$ cat src/rtl/keypad_scanner.sv
// 3x3 keypad matrix scanner: walks an active-low column strobe and samples the rows.
// A press is debounced and reported as a key index with a one-cycle strobe and a held level.
module keypad_scanner #(
  parameter int SCAN_CYCLES = 4,
  parameter int DEBOUNCE    = 3
) (
  input  logic       clk,
  input  logic       reset,
  input  logic [2:0] row,
  output logic [2:0] col,
  output logic [3:0] key_code,
  output logic       key_valid,
  output logic       key_held
);

  localparam int DW = ($clog2(SCAN_CYCLES) > 1) ? $clog2(SCAN_CYCLES) : 1;
  // Press/release counters must be able to hold the value DEBOUNCE itself.
  localparam int SW = ($clog2(DEBOUNCE + 1) > 1) ? $clog2(DEBOUNCE + 1) : 1;

  localparam logic [DW-1:0] DWELL_LAST  = DW'(SCAN_CYCLES - 1);
  localparam logic [SW-1:0] STABLE_LAST = SW'(DEBOUNCE - 1);

  typedef enum logic [1:0] {
    S_SCAN,
    S_DEBOUNCE,
    S_HELD
  } state_t;

  state_t        state_q, state_d;
  logic [DW-1:0] dwell_q, dwell_d;
  logic [SW-1:0] stable_q, stable_d;
  logic [SW-1:0] rel_q, rel_d;
  logic [1:0]    row_idx_q, row_idx_d;
  logic [1:0]    col_idx_q, col_idx_d;
  logic [2:0]    col_d;
  logic [3:0]    key_code_d;
  logic          key_valid_d;
  logic          key_held_d;

  logic [1:0]    low_idx;
  logic [1:0]    col_next;
  logic          row_bit;

  // NOTE: every always_comb output gets a default first so no path can infer a latch.
  always_comb begin
    low_idx = 2'd0;
    if (!row[0])      low_idx = 2'd0;
    else if (!row[1]) low_idx = 2'd1;
    else if (!row[2]) low_idx = 2'd2;
  end

  assign col_next = (col_idx_q == 2'd2) ? 2'd0 : col_idx_q + 2'd1;
  assign row_bit  = row[row_idx_q];

  always_comb begin
    state_d     = state_q;
    dwell_d     = dwell_q;
    stable_d    = stable_q;
    rel_d       = rel_q;
    row_idx_d   = row_idx_q;
    col_idx_d   = col_idx_q;
    key_code_d  = key_code;
    key_valid_d = 1'b0;
    key_held_d  = key_held;

    case (state_q)
      S_SCAN: begin
        if (dwell_q == DWELL_LAST) begin
          dwell_d = '0;
          if (row == 3'b111) begin
            col_idx_d = col_next;
          end else begin
            row_idx_d = low_idx;
            stable_d  = SW'(1);
            state_d   = S_DEBOUNCE;
          end
        end else begin
          dwell_d = dwell_q + DW'(1);
        end
      end

      S_DEBOUNCE: begin
        if (!row_bit) begin
          if (stable_q >= STABLE_LAST) begin
            state_d     = S_HELD;
            key_code_d  = 4'(col_idx_q) * 4'd3 + 4'(row_idx_q);
            key_valid_d = 1'b1;
            key_held_d  = 1'b1;
            rel_d       = '0;
          end else begin
            stable_d = stable_q + SW'(1);
          end
        end else begin
          // Bounce: rescan the same column from a fresh dwell.
          state_d  = S_SCAN;
          dwell_d  = '0;
          stable_d = '0;
        end
      end

      S_HELD: begin
        if (row_bit) begin
          if (rel_q >= STABLE_LAST) begin
            state_d    = S_SCAN;
            key_held_d = 1'b0;
            col_idx_d  = col_next;
            dwell_d    = '0;
            stable_d   = '0;
            rel_d      = '0;
          end else begin
            rel_d = rel_q + SW'(1);
          end
        end else begin
          rel_d = '0;
        end
      end

      default: state_d = S_SCAN;
    endcase
  end

  assign col_d = ~(3'b001 << col_idx_d);

  // NOTE: sequential state uses non-blocking assignments only; reset is synchronous.
  always_ff @(posedge clk) begin
    if (reset) begin
      state_q   <= S_SCAN;
      dwell_q   <= '0;
      stable_q  <= '0;
      rel_q     <= '0;
      row_idx_q <= 2'd0;
      col_idx_q <= 2'd0;
      col       <= 3'b110;
      key_code  <= 4'd0;
      key_valid <= 1'b0;
      key_held  <= 1'b0;
    end else begin
      state_q   <= state_d;
      dwell_q   <= dwell_d;
      stable_q  <= stable_d;
      rel_q     <= rel_d;
      row_idx_q <= row_idx_d;
      col_idx_q <= col_idx_d;
      col       <= col_d;
      key_code  <= key_code_d;
      key_valid <= key_valid_d;
      key_held  <= key_held_d;
    end
  end

endmodule

$ cat config.mk
export PLATFORM = asap7
export DESIGN_NAME = keypad_scanner
export DESIGN_NICKNAME = d
export VERILOG_FILES = /design/src/rtl/keypad_scanner.sv
export SDC_FILE = /design/constraint.sdc
export NUM_CORES = 1
export LEC_CHECK = 0
export ABC_AREA = 0
export BUFFER_PORTS_ARGS = -buffer_cell BUFx2_ASAP7_75t_R
export CAP_MARGIN = 20
export CORE_MARGIN = 2
export CORE_UTILIZATION = 57
export CORNER = TC
export CTS_BUF_LIST = BUFx4_ASAP7_75t_R BUFx8_ASAP7_75t_R BUFx16f_ASAP7_75t_R
export CTS_CLUSTER_SIZE = 20
export DETAILED_ROUTE_END_ITERATION = 8
export PLACE_DENSITY = 0.78
export SYNTH_ARGS = -nofsm -noshare
export SYNTH_HDL_FRONTEND = slang
export SYNTH_SLANG_ARGS = --single-unit
$ cat constraint.sdc
# times in ps, capacitances in fF
create_clock -name clk -period 310 [get_ports clk]
set_input_delay 62 -clock clk [delete_from_list [all_inputs] [get_ports clk]]
set_output_delay 62 -clock clk [all_outputs]
set_load 3 [all_outputs]
* Yosys cells after proc, flatten, opt, wreduce, memory -nomap -nowiden *
Index checks and enable logic that the tools add are counted.

storage, ports and cells
  flip-flop bits (word level) = 21
  input bits = 5
  logic and storage cells = 84

operators by class
  $add $sub $neg = 5
  multipliers = 1
  $lt $le $gt $ge = 3
  eq/ne operators = 14
  shifts and indexed selects = 1
  muxes and demuxes = 35
  bitwise operators = 4
  reduce and logical (&&, ||, !) cells = 11

operators by type and width
  operator                                                                       number
  2-bit 2-to-1 mux                                                               22
  2-bit one-hot mux with 3 select lines                                          3
  2-bit != test (second input constant)                                          7
  5-bit AND reduction                                                            2
  3-bit AND reduction                                                            3
  2-bit by 1-bit adder with 2-bit output (second input constant)                 4
  2-bit one-hot mux with 2 select lines                                          2
  2-bit equality test (second input constant)                                    3
  1-bit 2-to-1 mux                                                               6
  3-bit != test (second input constant)                                          2
  6-bit AND reduction                                                            1
  4-bit by 2-bit adder with 4-bit output                                         1
  2-bit >= comparator (second input constant)                                    2
  2-bit by 2-bit multiplier with 4-bit output (second input constant)            1
  4-bit AND reduction                                                            1
  3-bit equality test (second input constant)                                    1
  2-bit by 3-bit less-than comparator with 1-bit output (second input constant)  1
  1-bit inverter                                                                 3
  3-bit inverter                                                                 1
  3-bit nonzero test                                                             1
  3-bit OR reduction                                                             1
  1-bit by 2-bit left shift with 3-bit output (first input constant)             1
  1-bit binary-select mux with 2-bit select                                      1
  2-bit by 1-bit equality test with 1-bit output (second input constant)         1
  3 further kinds                                                                3

* Logic depth before layout (Yosys ltp) *
Gate-level depths: netlist of run 1.

  depth after elaboration = 7
  gate-level depth with buffers = 9
  depth with buffers taken out = 6

* Worst setup path after synthesis of run 1 *
No wires, ideal clock.

  path type = reg2reg
  start point = register row_idx_q[1]
  end point = register col[2]
  library setup time = 20.0 ps
  data arrival time = 259.7 ps
  required time = 290.0 ps
  slack = 30.3 ps
  cell stages (with the launch flop) = 10
  period minus slack after synthesis = 279.7 ps
  cell sequence = DFFHQNx1 -> BUFx6f -> AND2x4 -> AO21x2 -> AO21x1 -> BUFx6f -> AO32x1 -> BUFx6f -> NAND3x1 -> AO21x1

on the way
  word-level cells in the longest chain between the ends = 6

RTL lines
  what                                         RTL line  RTL
  from (decl)                                  33        logic [1:0] row_idx_q, row_idx_d;
  from (signal assigned)                       142       row_idx_q <= row_idx_d;
  1-bit binary-select mux with 2-bit select    53        assign row_bit = row[row_idx_q];
  1-bit 2-to-1 mux (implied by the code)       53
  2-bit 2-to-1 mux                             102       if (row_bit) begin
  2-bit one-hot mux with 2 select lines        66        case (state_q)
  1-bit by 2-bit left shift with 3-bit output  122       assign col_d = ~(3'b001 << col_idx_d);
  3-bit inverter                               122
  to (signal assigned)                         144       col <= col_d;
  to (decl)                                    10        output logic [2:0] col,

Every way passes these cells. The select of a mux whose other input is x is not followed.
A chain may end at the register's enable or synchronous reset.

* Final worst setup path of run 1 *
  start point = register row_idx_q[1]
  end point = register stable_q[0]

on the way
  word-level cells in the longest chain between the ends = 4
  elaborated cells on any way between the ends = 7
  classes of those cells = 2 x eq/ne; 4 x mux; 1 x reduce/logical

RTL lines
  what                                                                                                  RTL line  RTL
  1-bit binary-select mux with 2-bit select (*)                                                         53
  1-bit 2-to-1 mux (implied by the code) (*)                                                            53
  3-bit != test (no source line) (tied with other cells)                                                n/a
  6-bit AND reduction (no source line) / 2-bit one-hot mux with 3 select lines (equally long branches)  n/a
  to (signal assigned)                                                                                  140       stable_q <= stable_d;
  to (decl)                                                                                             31        logic [SW-1:0] stable_q, stable_d;

Every way passes the cells marked *; elsewhere a longest branch is shown, timed or not. The select of a mux whose other input is x is not followed.

==> out/metrics.yaml, run 1 <==
vias: 1191
drt_pass1_iterations: 3
yosysTopAreaCellShare: 0.364
syn-cell-area_sq_um: 16.8
grt_max_degree: 13
htreeDepth: 1
grt_pass1_vias: 1095
setup-violations-final: 0
crit_path_start_kind: "flop"
rsz0062_at_grt: "false"
synth_area_leaders: "DFFHQNx1, INVx1, AND2x2"
rows: 19
cp.required_ps: 349
die_h_microns: 9.43
ys_ff_latch: 21
dp.cells: 186
core_area_sq_um: 27.4
synth_cells: 137
avgRoutedWirePerCell_microns: 1.44
numCtsBuffers: 3
insertion_delay_ps: 52
fillers: 156
post_dp_cell_area_sq_um: 18.6
postLayoutCellArea_sq_um: 19.0
ios: 14
drc_errors: 0
status: "completed"
timing.final.ws_setup_ps: 33.2
hold_path.class: "input port to flop"
period_share: 0.893
period_needed_ps: 277
die-area_sq_um: 88.9
syn_area_per_cell_sq_um: 0.123
synth_top_area_cell: "DFFHQNx1"
nets: 158
worst-setup-path-type: "flop to flop"
root_buffer: "BUFx4"
arrival_ps: 316
cts_resized: 0
worst_ir_drop_vdd_mv: 4.65
total_power_mw: 0.151
finalClockSkew_ps: 2.65
slew_headroom: 0.762
die_w_microns: 9.43
initialDrtViolationCount: 19
fmax_mhz: 3610
path_max_fanout: 8
synth.distinct_cells: 26
antenna_cells: 0
clkSinkCount: 21
ys_async_sr_fraction: 0
hold-worst-slack_ps: 39.7
finalHoldViolations: 0
cp-end-kind: "flop"
start_util: 0.613
seq_area_frac_synth: 0.364
power_density_nw_per_um2: 7970
wl_microns: 274
cts_tree: "built"
synth_flop_cell: "DFFHQNx1"
area_delta_synth_final_pct: 12.9
ant_nets: 0
preCtsSetupSlack_ps: 19.3
ctsHoldBuffers: 0
fin_util: 0.692
cts.clk_slew.worst_paths_ps: 23
finalSetupTns_ps: 0
track_usage: 0.0394
yosysMostFrequentCell: "INVx1"
via_per_inst: 6.27
maxCapViolCount: 0
synth_fp_nets: 142
layout-drive-gt1-share: 0.329
yosys-top-cells-count: "INVx1, DFFHQNx1, AND2x2, OR3x1, AO21x1"
ys_warn_count: 1
place.gp.congestion: 0.483
port_buffers: 13
clockBufferDepth: 2
slew_viol_final: 0
tightest_slew_ps: 76.1
cts_setup_buffers: 0
grt_pass1_wl_microns: 466
p_leak_nw: 18.3
overflow: 0
stdcell_count: 190
hpwlAfterDp_microns: 214
==> state kept, by name (all words and copies together) (netlist names) <==
name and cells:
key_code 4, col 3, col_idx_q 2, dwell_q 2, rel_q 2, row_idx_q 2, stable_q 2, state_q 2
key_held 1, key_valid 1
==> per-layer routing <==
metal  GRT usage  vias up  routed length, microns
M1             -      487                       -
M2        0.0819      636                     106
M7             0        -                       0
M3        0.0837       58                     139
M4        0.0133       10                      21
M5        0.0102        0                       7
M6             0        0                       0
==> worst max-delay path, cell delays in order (launching register included) <==
cell and delay, ps:
DFFHQNx1 67, AND2x4 29, AO21x2 29, AO21x1 24
BUFx3 26, OA211x2 34, OR4x1 40, AOI21x1 13
==> cells in the final DEF (no fill, tap or decap), drive strengths merged, types with 2 or more instances in the layout <==
| cell | n |
|---|---|
| AND2 | 11 |
| INV | 23 |
| OR4 | 3 |
| OA21 | 5 |
| NOR2 | 5 |
| AND3 | 4 |
| AO21 | 9 |
| DFFHQN | 21 |
| BUF | 22 |
| AO32 | 2 |
| AOI21 | 7 |
| OR2 | 3 |
| OA211 | 5 |
| XNOR2 | 3 |
| NAND2 | 7 |
| OR3 | 10 |
| AOI211 | 2 |
| AO221 | 3 |
| OAI21 | 4 |
==> cell families after synthesis <==
kind of cell,synth area share
simple gates,0.245
compound gates,0.250
buf+inv,0.103
flops,0.364
xor+xnor,0.0295
fa+ha+maj,0.00781
==> final timing paths <==
check | startpoint | to | slack, ps | cells past startpoint
worst max-delay path | row_idx_q[1] | stable_q[0] | 33 | 7
worst min-delay path | reset | dwell_q[1] | 40 | 2
worst max register to register | row_idx_q[1] | stable_q[0] | 33 | 7
worst min register to register | key_held | key_held | 68 | 2
==> area by class of cell <==
type	count	area (sq um)	area share
Clock buffer	4	0.408	0.0215
Timing Repair Buffer	18	1.39	0.0730
Multi-Input combinational cell	86	8.95	0.472
Tap cell	38	1.11	0.0584
Inverter	23	1.01	0.0530
Sequential cell	21	6.12	0.323
==> report_power, final <==
part	switching, mW	internal (mW)
sequential	0.00196	0.0827
combinational	0.0105	0.00881
clock	0.0241	0.0233
total	0.0365	0.115
Note: power is estimated with default switching activity, not from simulation.
==> run 2, diff against run 1 <==
--- a/config.mk
+++ b/config.mk
@@ -6,7 +6,7 @@
 export NUM_CORES = 1
 export LEC_CHECK = 0
 export ABC_AREA = 0
-export BUFFER_PORTS_ARGS = -buffer_cell BUFx2_ASAP7_75t_R
+export BUFFER_PORTS_ARGS = -buffer_cell BUFx3_ASAP7_75t_R
 export CAP_MARGIN = 20
 export CORE_MARGIN = 2
 export CORE_UTILIZATION = 57
==> run 2 against run 1 <==
Effect of this change:
- hold slack got worse by 10 ps
- setup slack got worse by 0.098 ps
- sequential cell count did not move
- sequential power barely moved
- clock power fell by 8.0%
- critical path depth did not move
- maximum frequency barely moved
==> out/metrics.yaml, run 2 (synthesis gave the netlist of run 1 again) <==
largest_register: "key_code"  # unchanged
clockBufferDepth: 2  # unchanged
fmax_mhz: 3610  # about the same
path_cells: "AND2x4 > AO21x2 > AO21x1 > BUFx3 > OA211x2 > OR4x1 > AOI21x1"  # unchanged
slew_viol_final: 0  # unchanged
intPower_mw: 0.110  # was 0.115 mW
reg.largest.list: "key_code x4, col x3"  # unchanged
slew_headroom: 0.765  # was 0.762
grt_pass1_wl_microns: 473  # was 466 microns
avgRoutedWirePerCell_microns: 1.41  # was 1.44 microns
htreeDepth: 1  # unchanged
start_util: 0.613  # unchanged
p_switching_mw: 0.0376  # was 0.0365 mW
p_leak_nw: 19.0  # was 18.3 nW
final_cell_mix: "INVx1, DFFHQNx1, BUFx3"  # was INVx1, DFFHQNx1, BUFx2
cts_resized: 0  # unchanged
insertion_delay_ps: 53  # was 52 ps
numCtsBuffers: 3  # unchanged
rows: 19  # unchanged
hold_depth: 2  # unchanged
arrival_ps: 317  # was 316 ps
maxCapViolCount: 0  # unchanged
r2r_cells: 7  # unchanged
status: "completed"  # unchanged
cpLargestDelayFamily: "compound AO/OA/AOI/OAI gates"  # unchanged
period_share: 0.893  # about the same
finalSetupTns_ps: 0  # unchanged
cts_setup_buffers: 0  # unchanged
hold_path.class: "input port to flop"  # unchanged
port_buffers: 13  # unchanged
swShare: 0.254  # was 0.241
via_per_inst: 6.24  # was 6.27
postLayoutCellArea_sq_um: 19.1  # was 19.0 sq um
area_delta_synth_final_pct: 13.8  # was 12.9%
power_density_nw_per_um2: 7730  # was 7970 nW/um^2
worst_ir_drop_vdd_mv: 4.05  # was 4.65 mV
r2r_start: "row_idx_q[1]"  # unchanged
fillers: 153  # was 156
clkSinkCount: 21  # unchanged
finalHoldViolations: 0  # unchanged
seqPwrFrac: 0.573  # was 0.559
min_to: "col_idx_q[1]"  # was dwell_q[1]
die_h_microns: 9.43  # unchanged
ios: 14  # unchanged
finalClockSkew_ps: 3.42  # was 2.65 ps
overflow: 0  # unchanged
period_needed_ps: 277  # about the same
rsz0062_at_grt: "false"  # unchanged
core_area_sq_um: 27.4  # unchanged
ant_nets: 0  # unchanged
ctsHoldBuffers: 0  # unchanged
antenna_cells: 0  # unchanged
r2r_end: "stable_q[0]"  # unchanged
combPwrFrac: 0.133  # was 0.127
clock_power_share: 0.295  # was 0.313
slowest_delay_ps: 67  # about the same
drt_pass1_iterations: 2  # was 3
final_common_cell: "INVx1"  # unchanged
track_usage: 0.0394  # about the same
cp-end-kind: "flop"  # unchanged
vias: 1185  # was 1,191
place.gp.congestion: 0.482  # was 0.483
crit_path_start_kind: "flop"  # unchanged
hpwlAfterDp_microns: 211  # was 214 microns
setup-violations-final: 0  # unchanged
drc_errors: 0  # unchanged
nets: 158  # unchanged
cp.required_ps: 350  # was 349 ps
layout-drive-gt1-share: 0.329  # unchanged
die-area_sq_um: 88.9  # unchanged
post_dp_cell_area_sq_um: 18.8  # was 18.6 sq um
largest_reg_flops: 4  # unchanged
tightest_slew_ps: 75.2  # was 76.1 ps
die_w_microns: 9.43  # unchanged
grt_max_degree: 13  # unchanged
worst-setup-path-type: "flop to flop"  # unchanged
reg2reg_slack_ps: 33  # about the same
critPathSlowestCell: "DFFHQNx1"  # unchanged
min_from: "reset"  # unchanged
wl_microns: 267  # was 274 microns
grt_pass1_vias: 1100  # was 1,095
cts.clk_slew.worst_paths_ps: 25  # was 23 ps
cts_tree: "built"  # unchanged
initialDrtViolationCount: 29  # was 19
cp_num_buf_inv: 1  # unchanged
path_max_fanout: 8  # unchanged
root_buffer: "BUFx4"  # unchanged
-- run 2: cell types whose count changed in the layout (fill, tap and decap cells not counted), sizes merged --
| cell | previous run | this run |
|---|---|---|
| BUF | 22 | 21 |
| INV | 23 | 24 |
-- run 2: area by class of cell --
cell class              count  area, sq um  area share
multi-input cells          86         8.95       0.468
flip-flops and latches     21         6.12       0.320
repair buffers             18         1.57      0.0823
well taps                  38         1.11      0.0579
inverters                  23         1.01      0.0526
clock buffers               3        0.306      0.0160
clock inverters             1       0.0583     0.00305
-- run 2: how the worst max path moves through the flow --
stage                       end  depth (start not counted)  slack [ps]    startpoint
floorplan                col[2]                          9          30  row_idx_q[1]
global placement    stable_q[0]                          8          25        row[0]
detailed placement       col[2]                          7          23        row[0]
CTS                 stable_q[0]                          7          34  row_idx_q[1]
global route             col[2]                          6          26  row_idx_q[1]
finish              stable_q[0]                          7          33  row_idx_q[1]
-- run 2: routing by layer --
layer / routed length (microns) / track usage
M2: 108 / 0.0847
M3: 127 / 0.0782
M4: 20 / 0.0124
M5: 11 / 0.0149
M6: 0 / 0
M7: 0 / 0
-- run 2: through the flow --
step / utilization / hold slack [ps] / power (mW) / std cells / setup WS, ps
3_5_place_dp: 0.684 / 67.7 / 0.108 / 186 / 22.7
2_1_floorplan: - / 65.7 / 0.105 / 137 / 30.3
4_1_cts: 0.698 / 29.8 / 0.148 / 190 / 33.7
3_3_place_gp: 0.684 / 67.8 / 0.107 / 186 / 24.9
6_report: 0.698 / 29.4 / 0.148 / 190 / 33.1
5_1_grt: 0.698 / 29.5 / 0.153 / 190 / 25.8
-- run 2: power by group through the flow --
stage / sequential [mW] / clock, mW / combinational (mW)
after global placement: 0.0880 / 0 / 0.0194
after CTS: 0.0847 / 0.0439 / 0.0197
after detailed placement: 0.0881 / 0 / 0.0196
final: 0.0847 / 0.0436 / 0.0196
after global routing: 0.0847 / 0.0471 / 0.0207
after floorplan: 0.0877 / 0 / 0.0174
==> run 3, diff against run 2 <==
--- a/config.mk
+++ b/config.mk
@@ -6,12 +6,12 @@
 export NUM_CORES = 1
 export LEC_CHECK = 0
 export ABC_AREA = 0
+export ABC_CLOCK_PERIOD_IN_PS = 310
 export BUFFER_PORTS_ARGS = -buffer_cell BUFx3_ASAP7_75t_R
 export CAP_MARGIN = 20
 export CORE_MARGIN = 2
 export CORE_UTILIZATION = 57
 export CORNER = TC
-export CTS_BUF_LIST = BUFx4_ASAP7_75t_R BUFx8_ASAP7_75t_R BUFx16f_ASAP7_75t_R
 export CTS_CLUSTER_SIZE = 20
 export DETAILED_ROUTE_END_ITERATION = 8
 export PLACE_DENSITY = 0.78
==> run 3 against run 2 <==
Effect of this change:
- hold slack improved by 1.2 ps
- critical path depth did not move
- clock skew up 1.9 ps
- largest power group unchanged
==> out/metrics.yaml, run 3 (synthesis gave the netlist of run 1 again) <==
status: "completed"  # unchanged
reg.largest.list: "key_code x4, col x3"  # unchanged
via_per_inst: 6.34  # was 6.24
reg2reg_slack_ps: 27  # was 33 ps
insertion_delay_ps: 48  # was 53 ps
crit_path_start_kind: "flop"  # unchanged
clkSinkCount: 21  # unchanged
place.gp.congestion: 0.482  # unchanged
track_usage: 0.0391  # was 0.0394
r2r_cells: 7  # unchanged
cts_resized: 0  # unchanged
root_buffer: "BUFx2"  # was BUFx4
ios: 14  # unchanged
min_to: "col_idx_q[1]"  # unchanged
cp.required_ps: 343  # was 350 ps
avgRoutedWirePerCell_microns: 1.43  # was 1.41 microns
slowest_delay_ps: 71  # was 67 ps
die_h_microns: 9.43  # unchanged
core_area_sq_um: 27.4  # unchanged
hold_path.class: "input port to flop"  # unchanged
ctsHoldBuffers: 0  # unchanged
die_w_microns: 9.43  # unchanged
drc_errors: 0  # unchanged
fmax_mhz: 3540  # was 3610 MHz
hold_depth: 2  # unchanged
layout-drive-gt1-share: 0.329  # unchanged
rsz0062_at_grt: "false"  # unchanged
numCtsBuffers: 3  # unchanged
antenna_cells: 0  # unchanged
ant_nets: 0  # unchanged
tightest_slew_ps: 74.8  # was 75.2 ps
finalSetupTns_ps: 0  # unchanged
cts.clk_slew.worst_paths_ps: 39  # was 25 ps
finalHoldViolations: 0  # unchanged
fillers: 153  # unchanged
initialDrtViolationCount: 20  # was 29
path_cells: "AND2x4 > AO21x2 > AO21x1 > BUFx3 > OA211x2 > OR4x1 > AOI21x1"  # unchanged
drt_pass1_iterations: 2  # unchanged
hpwlAfterDp_microns: 211  # unchanged
nets: 158  # unchanged
htreeDepth: 1  # unchanged
cts_setup_buffers: 0  # unchanged
p_leak_nw: 19.1  # was 19.0 nW
cp-end-kind: "flop"  # unchanged
min_from: "reset"  # unchanged
area_delta_synth_final_pct: 14.1  # was 13.8%
power_density_nw_per_um2: 7960  # was 7730 nW/um^2
clockBufferDepth: 2  # unchanged
cts_tree: "built"  # unchanged
grt_pass1_vias: 1084  # was 1,100
final_common_cell: "INVx1"  # unchanged
critPathSlowestCell: "DFFHQNx1"  # unchanged
maxCapViolCount: 0  # unchanged
grt_max_degree: 13  # unchanged
slew_headroom: 0.766  # was 0.765
worst_ir_drop_vdd_mv: 3.67  # was 4.05 mV
r2r_start: "row_idx_q[1]"  # unchanged
port_buffers: 13  # unchanged
largest_reg_flops: 4  # unchanged
worst-setup-path-type: "flop to flop"  # unchanged
start_util: 0.613  # unchanged
final_cell_mix: "INVx1, DFFHQNx1, BUFx3"  # unchanged
period_needed_ps: 283  # was 277 ps
path_max_fanout: 8  # unchanged
grt_pass1_wl_microns: 472  # was 473 microns
ff_latch_area_sq_um: 6.12  # unchanged
largest_register: "key_code"  # unchanged
vias: 1205  # was 1,185
wl_microns: 271  # was 267 microns
overflow: 0  # unchanged
die-area_sq_um: 88.9  # unchanged
finalClockSkew_ps: 5.36  # was 3.42 ps
multiInputGateArea_sq_um: 8.95  # unchanged
arrival_ps: 315  # was 317 ps
total_power_mw: 0.153  # was 0.148 mW
r2r_end: "stable_q[0]"  # unchanged
slew_viol_final: 0  # unchanged
setup-violations-final: 0  # unchanged
rows: 19  # unchanged
period_share: 0.911  # was 0.893
[run 3: cell types whose count changed in the layout (fill, tap and decap cells not counted)]
cell,previous run,this run
BUFx2,0,3
INVx2,1,0
BUFx4,3,0
BUFx10,0,1
[run 3: through the flow]
stage / utilization / instance area [sq um] / std cells / worst slack, ps / hold slack (ps)
after global routing: 0.700 / 19.2 / 190 / 20.2 / 28.8
after detailed placement: 0.684 / 18.8 / 186 / 22.7 / 67.7
after CTS: 0.700 / 19.2 / 190 / 27.8 / 30.3
final: 0.700 / 19.2 / 190 / 27.5 / 30.5
after global placement: 0.684 / 18.8 / 186 / 24.9 / 67.8
after floorplan: - / 16.8 / 137 / 30.3 / 65.7
[run 3: critical path: cells and delay by family (launching register included)]
| family | cells | cell delay [ps] |
|---|---|---|
| AO/OA/AOI/OAI | 4 | 100 |
| flip-flops | 1 | 71 |
| buffers and inverters | 1 | 26 |
| AND/OR/NAND/NOR | 2 | 69 |
[run 3: area by class of cell]
type | instances | share of cell area
Clock buffer | 4 | 0.0220
Inverter | 23 | 0.0524
Multi-Input combinational cell | 86 | 0.467
Sequential cell | 21 | 0.319
Tap cell | 38 | 0.0578
Timing Repair Buffer | 18 | 0.0821
[run 3: worst max-delay path by stage]
stage | cells after the start | slack, ps | start | endpoint
2_1_floorplan | 9 | 30 | row_idx_q[1] | col[2]
3_3_place_gp | 8 | 25 | row[0] | stable_q[0]
3_5_place_dp | 7 | 23 | row[0] | col[2]
4_1_cts | 7 | 28 | row_idx_q[1] | stable_q[0]
5_1_grt | 7 | 20 | row_idx_q[1] | stable_q[0]
6_report | 7 | 27 | row_idx_q[1] | stable_q[0]
[run 3: metal layers]
layer	global-route usage	routed length (microns)	vias up	part of all wire
M7	0	0	-	0
M6	0	0	0	0
M5	0.0121	10	0	0.037
M4	0.0138	19	13	0.070
M3	0.0768	130	54	0.48
M2	0.0863	110	652	0.41
M1	-	-	486	-
[run 3: power by group]
group	switching (mW)	leakage [nW]	internal, mW	total, mW
registers	0.00200	4.60	0.0824	0.0844
clock network	0.0251	0.512	0.0235	0.0486
logic	0.0105	13.9	0.00916	0.0197
total	0.0376	19.1	0.115	0.153
